$ cat config.mk
export PLATFORM = asap7
export DESIGN_NAME = pipe_hazard_ctrl
export DESIGN_NICKNAME = d
export VERILOG_FILES = /design/src/rtl/pipe_hazard_ctrl.sv
export SDC_FILE = /design/constraint.sdc
export NUM_CORES = 1
export LEC_CHECK = 0
export BUFFER_PORTS_ARGS = -buffer_cell BUFx3_ASAP7_75t_R
export CAP_MARGIN = 20
export CORE_AREA = 1 1 7.6 14.2
export CORNER = WC
export DETAILED_ROUTE_END_ITERATION = 6
export DIE_AREA = 0 0 8.6 15.2
export PLACE_DENSITY = 0.7
export SETUP_SLACK_MARGIN = 20.0
export SLEW_MARGIN = 40
export SYNTH_ARGS = -nofsm -noshare
export SYNTH_HDL_FRONTEND = slang
export SYNTH_SLANG_ARGS = --single-unit
$ cat constraint.sdc
# times in ps, capacitances in fF
create_clock -name clk -period 620 [get_ports clk]
set_clock_uncertainty 5 [all_clocks]
set_input_delay 124 -clock clk [delete_from_list [all_inputs] [get_ports clk]]
set_output_delay 124 -clock clk [all_outputs]
set_load 3 [all_outputs]
$ cat src/rtl/pipe_hazard_ctrl.sv
// Pipeline sequencing controller: load-use stall, taken-branch flush, data-memory
// freeze with bounded wait/halt, and saturating stall/flush performance counters.
module pipe_hazard_ctrl #(
  parameter int TIMEOUT = 64,
  parameter int CNT_W   = 16
) (
  input  logic             clk,
  input  logic             reset,
  input  logic [4:0]       id_rs,
  input  logic [4:0]       id_rt,
  input  logic             id_uses_rt,
  input  logic             ex_mem_to_reg,
  input  logic             ex_reg_write,
  input  logic [4:0]       ex_wr_reg,
  input  logic             branch_taken,
  input  logic             dmem_req,
  input  logic             dmem_ready,
  input  logic             perf_clr,
  output logic             pc_en,
  output logic             if_id_en,
  output logic             id_ex_en,
  output logic             ex_mem_en,
  output logic             if_id_flush,
  output logic             id_ex_flush,
  output logic             halted,
  output logic [1:0]       state,
  output logic [CNT_W-1:0] stall_cycles,
  output logic [CNT_W-1:0] flush_count
);

  localparam int WCW = $clog2(TIMEOUT);

  typedef enum logic [1:0] {
    RUN      = 2'd0,
    MEM_WAIT = 2'd1,
    HALT     = 2'd2
  } state_t;

  state_t           state_reg, state_next;
  logic [WCW-1:0]   wait_cnt_reg, wait_cnt_next;
  logic             halted_reg, halted_next;
  logic             mem_busy, load_use, freeze;
  logic             branch_flush;
  logic [1:0]       cnt_inc;
  logic [CNT_W-1:0] cnt_reg [2];

  assign mem_busy = dmem_req & ~dmem_ready;
  assign load_use = ex_mem_to_reg & ex_reg_write & (ex_wr_reg != 5'd0) &
                    ((ex_wr_reg == id_rs) | (id_uses_rt & (ex_wr_reg == id_rt)));
  assign freeze   = mem_busy | (state_reg == HALT);

  // Priority: reset, freeze, taken branch, load-use, normal flow.
  always_comb begin
    pc_en        = 1'b1;
    if_id_en     = 1'b1;
    id_ex_en     = 1'b1;
    ex_mem_en    = 1'b1;
    if_id_flush  = 1'b0;
    id_ex_flush  = 1'b0;
    branch_flush = 1'b0;
    if (reset || freeze) begin
      pc_en     = 1'b0;
      if_id_en  = 1'b0;
      id_ex_en  = 1'b0;
      ex_mem_en = 1'b0;
    end else if (branch_taken) begin
      if_id_flush  = 1'b1;
      id_ex_flush  = 1'b1;
      branch_flush = 1'b1;
    end else if (load_use) begin
      pc_en       = 1'b0;
      if_id_en    = 1'b0;
      id_ex_flush = 1'b1;
    end
  end

  always_comb begin
    state_next    = state_reg;
    wait_cnt_next = wait_cnt_reg;
    case (state_reg)
      RUN: begin
        if (mem_busy) begin
          state_next    = MEM_WAIT;
          wait_cnt_next = WCW'(1);
        end
      end
      MEM_WAIT: begin
        if (!mem_busy) begin
          state_next = RUN;
        end else if (wait_cnt_reg == WCW'(TIMEOUT - 1)) begin
          state_next = HALT;
        end else begin
          wait_cnt_next = wait_cnt_reg + WCW'(1);
        end
      end
      HALT:    state_next = HALT;
      default: state_next = RUN;
    endcase
    halted_next = halted_reg | (state_next == HALT);
  end

  always_ff @(posedge clk or posedge reset) begin
    if (reset) begin
      state_reg    <= RUN;
      wait_cnt_reg <= '0;
      halted_reg   <= 1'b0;
    end else begin
      state_reg    <= state_next;
      wait_cnt_reg <= wait_cnt_next;
      halted_reg   <= halted_next;
    end
  end

  // Stall cycles exclude HALT; a held branch across a freeze counts once.
  assign cnt_inc[0] = ~pc_en & (state_reg != HALT) & ~reset;
  assign cnt_inc[1] = branch_flush;

  generate
    for (genvar gi = 0; gi < 2; gi++) begin : g_cnt
      always_ff @(posedge clk or posedge reset) begin
        if (reset) begin
          cnt_reg[gi] <= '0;
        end else if (perf_clr) begin
          cnt_reg[gi] <= '0;
        end else if (cnt_inc[gi] && (cnt_reg[gi] != {CNT_W{1'b1}})) begin
          cnt_reg[gi] <= cnt_reg[gi] + CNT_W'(1);
        end
      end
    end
  endgenerate

  assign state        = state_reg;
  assign halted       = halted_reg;
  assign stall_cycles = cnt_reg[0];
  assign flush_count  = cnt_reg[1];

endmodule

==> results of run 1 <==
## worst max-delay path: stages, from the launching register on
cell         delay (ps)
DFFASRHQNx1         113
INVx2                24
AO21x1               34
AO21x1               36
INVx2                21
NAND2x1              71
INVx1                29
BUFx3                39
## worst paths after layout
kind                       slack (ps)             from          endpoint  depth (start not counted)
min                                57         perf_clr   flush_count[15]                          2
min reg2reg                        80  wait_cnt_reg[3]   wait_cnt_reg[3]                          1
max                                42         state[1]       if_id_flush                          7
max reg2reg                        83  stall_cycles[1]   stall_cycles[5]                          6
max in group asynchronous         418            reset  stall_cycles[13]                          3
min in group asynchronous          70            reset          state[1]                          2
## cells by family after synthesis
group / after synthesis / share of synthesized area
AND/OR/NAND/NOR: 114 / 0.294
XOR/XNOR: 18 / 0.0782
AO/OA/AOI/OAI: 42 / 0.122
other: 1 / 0.00119
buffers and inverters: 61 / 0.0830
flip-flops: 41 / 0.421
## cell usage in the layout, fill, tap and decap left out, drive strengths merged, types with 5 or more instances in the layout
master	netlist	final
AOI21	7	7
OAI21	9	9
INV	49	50
OR2	6	6
BUF	12	76
XNOR2	18	18
AND3	24	24
OR3	10	10
AND2	13	13
DFFASRHQN	41	41
AO21	16	16
OR4	16	16
OA21	7	7
AND4	9	9
AND5	5	5
NOR2	7	7
OR5	8	8
TIEHI	1	41
NAND2	15	15
## per-stage QoR
step	cell area, sq um	power [mW]	instances	util	hold slack, ps
after floorplan	38.7	0.0580	317	-	76.1
after global placement	46.6	0.0639	470	0.550	80.6
after detailed placement	46.6	0.0642	470	0.550	80.5
after CTS	47.4	0.101	478	0.560	55.8
after global routing	47.4	0.104	478	0.560	55.7
final	47.4	0.0998	478	0.560	56.5
## area by class of cell
cell class,instances,area share
clock inverter,1,0.00154
tie,41,0.0378
inverter,49,0.0464
multi-input combinational,174,0.385
timing repair buffer,69,0.126
sequential,41,0.328
clock buffer,7,0.0160
tap,96,0.0591
## routing by layer
metal  track usage  up-vias  routed length, microns
M1               -     1104                       -
M2           0.128     1512                     224
M3           0.187      159                     465
M4          0.0210       50                      54
M5          0.0456        0                      60
M6               0        0                       0
M7               0        -                       0
## report_power, final
part	internal, mW	switching [mW]	total (mW)	leakage, nW
Combinational	0.00978	0.0115	0.0217	458
Sequential	0.0383	0.00300	0.0414	76.4
Clock	0.0174	0.0193	0.0367	13.6
Total	0.0655	0.0338	0.0998	548
==> results.json, run 1 <==
{
  "drt_first_iter_violations": 31,
  "ys_seq_area_frac": 0.421,
  "grt.total_usage": 0.0788,
  "worstPathMaxFanout": 13,
  "drv_slew": 0,
  "p_per_area_nw_per_um2": 2110,
  "postCtsSetupRepairBufs": 0,
  "yosys_register_bits": 41,
  "synth_top_area_frac": 0.421,
  "critPathKind": "reg -> out",
  "vias": 2825,
  "num_rows": 48,
  "synth_area_leaders": "DFFASRHQNx1 (42%), XNOR2x2 (7.8%), AND3x1 (5.7%), INVx1 (5.6%), OR4x1 (4.4%)",
  "die_x_microns": 8.60,
  "root_buffer": "BUFx4",
  "cts_sinks": 41,
  "ys_top_cells_by_count": "INVx1 (47), DFFASRHQNx1 (41), AND3x1 (24)",
  "vias_per_cell": 5.91,
  "synth_top_flop_cell": "DFFASRHQNx1",
  "drcViolationCount": 0,
  "cts_htree_levels": 2,
  "cts_buffers": 5,
  "cts_tree": "done",
  "finalCriticalPeriod_ps": 578,
  "antennaDiodeCount": 0,
  "syn_inst": 277,
  "gp_congestion": 0.570,
  "path_clk_slew_ps": 35,
  "place_ws_ps": 86.1,
  "tightestPinTransition_ps": 153,
  "ff_latch_area_sq_um": 15.5,
  "clockBufferDepth": 2,
  "die_h_microns": 15.2,
  "ctsResizeCount": 0,
  "hold_violations": 0,
  "avgSynthCellArea_sq_um": 0.133,
  "grt-ovfl-total": 0,
  "hp-class": "in -> reg",
  "pin_count": 65,
  "report.final.setup_viol": 0,
  "ir_worst_vdd_mv": 0.810,
  "total_leakage_power_nw": 548,
  "dp_hpwl_microns": 646,
  "cts_hold_buf": 0,
  "port_buffers": 64,
  "fin_ws_ps": 42.3,
  "core_sq_um": 84.7,
  "timing.final.crit_share": 0.932,
  "start_util": 0.436,
  "multi_input_comb_area_sq_um": 18.3,
  "clk_latency_ps": 82,
  "worstPathRequired_ps": 491,
  "yosys.area.top_type": "DFFASRHQNx1",
  "status": "complete, no violations",
  "ys_warn_count": 1,
  "grt_start_max_net_pins": 33,
  "synthDistinctLibCells": 26,
  "setup.worst_path.end_class": "output pin",
  "drive_above_1_share": 0.327,
  "grt_pass1_wl_microns": 1330,
  "slew_headroom": 0.521,
  "tns_ps": 0,
  "fmax_mhz": 1730,
  "critPathLaunchType": "flop",
  "yosysMostFrequentCell": "INVx1",
  "wl_per_cell_microns": 1.68,
  "dr.pass1.iters": 4,
  "maxCapViolCount": 0,
  "area_growth_pct": 28.4,
  "rsz0062_at_grt": "false",
  "fill_cells": 474,
  "routed_wirelength_microns": 804,
  "final_nets": 405,
  "async_reset_ff_frac": 1.00,
  "cp.arrival_ps": 449,
  "syn-cell-area_sq_um": 36.9,
  "antenna_left": 0,
  "grt_pass1_vias": 2928,
  "die-area_sq_um": 131
}
No activity file was read; power rests on OpenSTA's default activity.
==> inputs of run 2 (changes only) <==
==> constraint.sdc (replaced) <==
# times in ps, capacitances in fF
create_clock -name clk -period 535 [get_ports clk]
set_clock_uncertainty 5 [all_clocks]
set_input_delay 107 -clock clk [delete_from_list [all_inputs] [get_ports clk]]
set_output_delay 107 -clock clk [all_outputs]
set_load 3 [all_outputs]
==> run 2 against run 1 <==
Effect of this change: routed wire length increased by 1.9%; sequential power is 14% higher; sequential cell count unchanged; die area unchanged; count of clock-buffer cells in the layout unchanged; global-route usage barely moved; final area increased by 4.2%; power grew 16%; worst setup slack got worse by 16 ps; critical path depth is the same; core utilization rose by 2.4 points; critical endpoint is now id_ex_flush.
==> results.json, run 2 (synthesis results as in run 1) <==
{
  "status": "complete, no violations",
  "cpMaxStageDelayCell": "DFFASRHQNx1",
  "ir_worst_vdd_mv": 0.988,
  "dp_hpwl_microns": 667,
  "port_buffers": 64,
  "critPathKind": "reg -> out",
  "die_h_microns": 15.2,
  "drv_slew": 0,
  "hp-class": "in -> reg",
  "timing.final.crit_share": 0.950,
  "critPathLaunchType": "flop",
  "total_leakage_power_nw": 590,
  "routed-wl-m4_microns": 56,
  "drcViolationCount": 0,
  "p_per_area_nw_per_um2": 2340,
  "wl_m3_microns": 484,
  "routed_wirelength_microns": 819,
  "most-common-layout-cells": "BUFx3 (66), INVx1 (44), DFFASRHQNx1 (41), TIEHIx1 (41), BUFx2 (27)",
  "root_buffer": "BUFx4",
  "grt_start_max_net_pins": 27,
  "p_comb_frac": 0.236,
  "hold_violations": 0,
  "whs_ps": 41.7,
  "cp.arrival_ps": 397,
  "slowest_delay_ps": 102,
  "antenna_left": 0,
  "vias_per_cell": 5.93,
  "r2r_start": "stall_cycles[2]",
  "clockPowerShare": 0.354,
  "final_nets": 430,
  "place_area_sq_um": 48.0,
  "worstPathRequired_ps": 423,
  "final_cells": 502,
  "design_area_sq_um": 49.4,
  "clk_latency_ps": 81,
  "gp_congestion": 0.555,
  "crit_end": "id_ex_flush",
  "crit_path_cell_trace": "INVx2 -> AO21x1 -> AO21x1 -> INVx2 -> BUFx3 -> OA21x2 -> BUFx3",
  "cp-startpoint": "state[1]",
  "cts_buffers": 5,
  "die_x_microns": 8.60,
  "path_clk_slew_ps": 35,
  "core_sq_um": 84.7,
  "antennaDiodeCount": 0,
  "pin_count": 65,
  "dr.pass1.iters": 4,
  "grt_pass1_vias": 2972,
  "finalCriticalPeriod_ps": 509,
  "wl_m2_microns": 224,
  "place_inst": 488,
  "num_rows": 48,
  "die-area_sq_um": 131,
  "fill_cells": 505,
  "cts_sinks": 41,
  "maxCapViolCount": 0,
  "setup.worst_path.end_class": "output pin",
  "grt.total_usage": 0.0790,
  "start_util": 0.436,
  "reg2reg_to": "stall_cycles[13]",
  "final_common_cell": "BUFx3",
  "tightestPinTransition_ps": 132,
  "tns_ps": 0,
  "drive_above_1_share": 0.377,
  "switching_share": 0.332,
  "cts_tree": "done",
  "grt-ovfl-total": 0,
  "drt_first_iter_violations": 39,
  "p_switching_mw": 0.0383,
  "cts_htree_levels": 2,
  "grt_pass1_wl_microns": 1320,
  "slew_headroom": 0.589,
  "cts_hold_buf": 0,
  "rsz0062_at_grt": "true",
  "wl_per_cell_microns": 1.63,
  "ff2ff_path_depth": 6,
  "fin_ws_ps": 26.5,
  "seq_power_share": 0.410,
  "fmax_mhz": 1970,
  "area_growth_pct": 33.9,
  "report.final.setup_viol": 0,
  "place_ws_ps": 22.8,
  "p_int_mw": 0.0765,
  "rrSetupSlack_ps": 34,
  "clockBufferDepth": 2,
  "worstPathMaxFanout": 3,
  "vias": 2977
}
==> run 2: changes by cell type in the layout (fill, tap and decap cells not counted), moves of 2 or more <==
cell,change
BUFx2,+22
BUFx6f,+2
INVx1,-2
INVx2,+3
INVx3,-2
==> run 2: per-stage QoR <==
stage,power [mW],util
after floorplan,0.0672,-
after global placement,0.0748,0.566
after detailed placement,0.0751,0.566
after CTS,0.116,0.580
after global routing,0.120,0.583
final,0.115,0.583
==> run 2: layout make-up <==
class | count | area (sq um) | share of cell area
Tie cell | 41 | 1.79 | 0.0363
Clock buffer | 7 | 0.758 | 0.0153
Multi-Input combinational cell | 174 | 18.3 | 0.371
Tap cell | 96 | 2.80 | 0.0567
Sequential cell | 41 | 15.5 | 0.315
Timing Repair Buffer | 94 | 7.96 | 0.161
Inverter | 49 | 2.22 | 0.0449
==> run 2: how the worst min path moves through the flow <==
| stage | startpoint | endpoint | slack, ps | cells after the start |
|---|---|---|---|---|
| finish | perf_clr | flush_count[15] | 42 | 2 |
| detailed placement | wait_cnt_reg[3] | wait_cnt_reg[3] | 82 | 1 |
| CTS | perf_clr | flush_count[15] | 41 | 2 |
| global placement | wait_cnt_reg[3] | wait_cnt_reg[3] | 81 | 1 |
| global route | perf_clr | stall_cycles[15] | 40 | 2 |
| floorplan | wait_cnt_reg[3] | wait_cnt_reg[3] | 76 | 1 |
==> run 2: metal layers <==
metal / share of wire / GRT usage
M4: 0.068 / 0.0256
M3: 0.59 / 0.193
M6: 0 / 0
M5: 0.065 / 0.0395
M2: 0.27 / 0.122
M7: 0 / 0
==> run 2: worst max-delay path: cells and delay by family, from the launching register on <==
family                 cells  cell delay [ps]
flip-flops                 1              102
buffers and inverters      4               99
AO/OA/AOI/OAI              3              112
==> run 2: power by group through the flow <==
stage	logic (mW)	clock network (mW)	registers, mW
5_1_grt	0.0288	0.0438	0.0475
3_5_place_dp	0.0265	0	0.0485
4_1_cts	0.0271	0.0417	0.0473
6_report	0.0272	0.0409	0.0473
3_3_place_gp	0.0263	0	0.0485
2_1_floorplan	0.0187	0	0.0484
==> run 2: repair_timing <==
item / 4_1_cts / 5_1_grt
resized for setup: 2 / 4
endpoints found under the hold margin: 0 / 0
setup buffers: 5 / 2
setup endpoints to repair: 3 / 9
pin swaps: 1 / 0
cloned: 0 / 0
==> inputs of run 3 (changes only) <==
--- a/config.mk
+++ b/config.mk
@@ -9,6 +9,7 @@
 export CAP_MARGIN = 20
 export CORE_AREA = 1 1 7.6 14.2
 export CORNER = WC
+export CTS_BUF_LIST = BUFx16f_ASAP7_75t_R
 export DETAILED_ROUTE_END_ITERATION = 6
 export DIE_AREA = 0 0 8.6 15.2
 export PLACE_DENSITY = 0.7
==> run 3 against run 2 <==
Effect of this change: sequential share of layout area down 0.31 points; largest power group is now clock; register-to-register slack about the same; via count down 0.64%; core utilization up 0.59 points; sequential power up 1%; combinational power down 2%; hold slack better by 31 ps.
==> results.json, run 3 (synthesis results as in run 1) <==
{
  "status": "complete, no violations",
  "cts_sinks": 41,
  "whs_ps": 72.7,
  "gp_congestion": 0.555,
  "timing.final.crit_share": 0.937,
  "top_layer_used": "M5",
  "die-area_sq_um": 131,
  "ir_worst_vdd_mv": 1.42,
  "grt_start_max_net_pins": 27,
  "hold_path_depth": 2,
  "wl_m2_microns": 221,
  "final_nets": 425,
  "hold_end": "stall_cycles[15]",
  "core_sq_um": 84.7,
  "dp_hpwl_microns": 667,
  "rrSetupSlack_ps": 34,
  "slowest_delay_ps": 96,
  "dr.pass1.iters": 3,
  "grt_pass1_vias": 2966,
  "slew_headroom": 0.590,
  "routed_wirelength_microns": 819,
  "drive_above_1_share": 0.367,
  "setup.worst_path.end_class": "flop",
  "grt-ovfl-total": 0,
  "hp-class": "in -> reg",
  "grt_pass1_wl_microns": 1330,
  "hp-start": "perf_clr",
  "drv_slew": 0,
  "antennaDiodeCount": 0,
  "worstSetupPathDepth": 9,
  "cts_htree_levels": 2,
  "critical_path.top_delay_family": "simple AND/OR/NAND/NOR gates",
  "path_clk_slew_ps": 15,
  "maxCapViolCount": 0,
  "cts_hold_buf": 0,
  "report.final.setup_viol": 0,
  "root_buffer": "BUFx16f",
  "worstPathMaxFanout": 8,
  "rsz0062_at_grt": "false",
  "grt.total_usage": 0.0790,
  "critPathLaunchType": "flop",
  "r2r_start": "state[1]",
  "finalCriticalPeriod_ps": 501,
  "cp.arrival_ps": 518,
  "antenna_left": 0,
  "ff2ff_path_depth": 9,
  "routed-wl-m4_microns": 62,
  "drt_first_iter_violations": 26,
  "die_h_microns": 15.2,
  "vias_per_cell": 5.95,
  "p_per_area_nw_per_um2": 3050,
  "cts_tree": "done",
  "final_common_cell": "BUFx3",
  "cts_buffers": 5,
  "tns_ps": 0,
  "vias": 2958,
  "drcViolationCount": 0,
  "fill_cells": 495,
  "worstPathRequired_ps": 552,
  "start_util": 0.436,
  "crit_buf_inv": 3,
  "clk_latency_ps": 55,
  "num_rows": 48,
  "reg2reg_to": "flush_count[3]",
  "hold_violations": 0,
  "tightestPinTransition_ps": 131,
  "total_leakage_power_nw": 603,
  "crit_path_cell_trace": "INVx2 -> AO21x1 -> AO21x1 -> INVx2 -> NAND2x2 -> BUFx2 -> OR5x1 -> XNOR2x2 -> AND2x2",
  "critPathKind": "reg -> reg",
  "most-common-layout-cells": "BUFx3 (65), INVx1 (45), DFFASRHQNx1 (41), TIEHIx1 (41), AND3x1 (24)",
  "port_buffers": 64,
  "cpMaxStageDelayCell": "DFFASRHQNx1",
  "wl_m3_microns": 480,
  "wl_per_cell_microns": 1.65,
  "area_growth_pct": 35.2,
  "die_x_microns": 8.60,
  "pin_count": 65,
  "clockBufferDepth": 2,
  "fmax_mhz": 2000
}
[run 3: cell types whose count changed in the layout (fill, tap and decap cells not counted), sizes merged]
cell,change
INV,+2
BUF,-7
[run 3: layout make-up]
class,count,area (sq um),share of cell area
Clock buffer,5,1.60,0.0321
Clock inverter,2,0.102,0.00205
Inverter,49,2.22,0.0444
Multi-Input combinational cell,174,18.3,0.367
Sequential cell,41,15.5,0.312
Tap cell,96,2.80,0.0561
Tie cell,41,1.79,0.0359
Timing Repair Buffer,89,7.51,0.150
[run 3: metrics by stage]
| step | utilization | setup slack [ps] | instance area, sq um | total power, mW | cells |
|---|---|---|---|---|---|
| 5_1_grt | 0.589 | 21.6 | 49.9 | 0.157 | 497 |
| 2_1_floorplan | - | 38.4 | 38.7 | 0.0672 | 317 |
| 3_5_place_dp | 0.566 | 22.8 | 48.0 | 0.0751 | 488 |
| 6_report | 0.589 | 33.9 | 49.9 | 0.152 | 497 |
| 4_1_cts | 0.589 | 22.0 | 49.9 | 0.153 | 497 |
| 3_3_place_gp | 0.566 | 28.8 | 48.0 | 0.0748 | 488 |
[run 3: how the worst max path moves through the flow]
stage / start / endpoint / slack, ps
global placement: stall_cycles[3] / stall_cycles[13] / 29
CTS: stall_cycles[2] / stall_cycles[13] / 22
finish: state[1] / flush_count[3] / 34
floorplan: stall_cycles[1] / stall_cycles[8] / 38
global route: state[1] / flush_count[3] / 22
detailed placement: stall_cycles[2] / stall_cycles[5] / 23
[run 3: timing repair]
item / in CTS / in global routing
endpoints found under the setup margin: 1 / 5
endpoints found under the hold margin: 0 / 0
pin swaps: 1 / 0
setup buffers: 2 / 0
gates resized for setup: 1 / 2
[run 3: worst reg2reg max path, delay by kind of cell, from the launching register on]
| family | cells | stage delay [ps] |
|---|---|---|
| flip-flops | 1 | 96 |
| XOR/XNOR | 1 | 51 |
| AO/OA/AOI/OAI | 2 | 84 |
| AND/OR/NAND/NOR | 3 | 140 |
| buffers and inverters | 3 | 92 |
[run 3: per-layer routing]
metal / vias to the layer above / track usage
M7: - / 0
M6: 0 / 0
M5: 0 / 0.0382
M4: 45 / 0.0244
M3: 152 / 0.194
M2: 1618 / 0.123
M1: 1143 / -
[run 3: power breakdown]
group,internal [mW],total (mW),switching [mW]
logic,0.0121,0.0267,0.0141
registers,0.0450,0.0478,0.00278
clock network,0.0510,0.0778,0.0268
total,0.108,0.152,0.0437
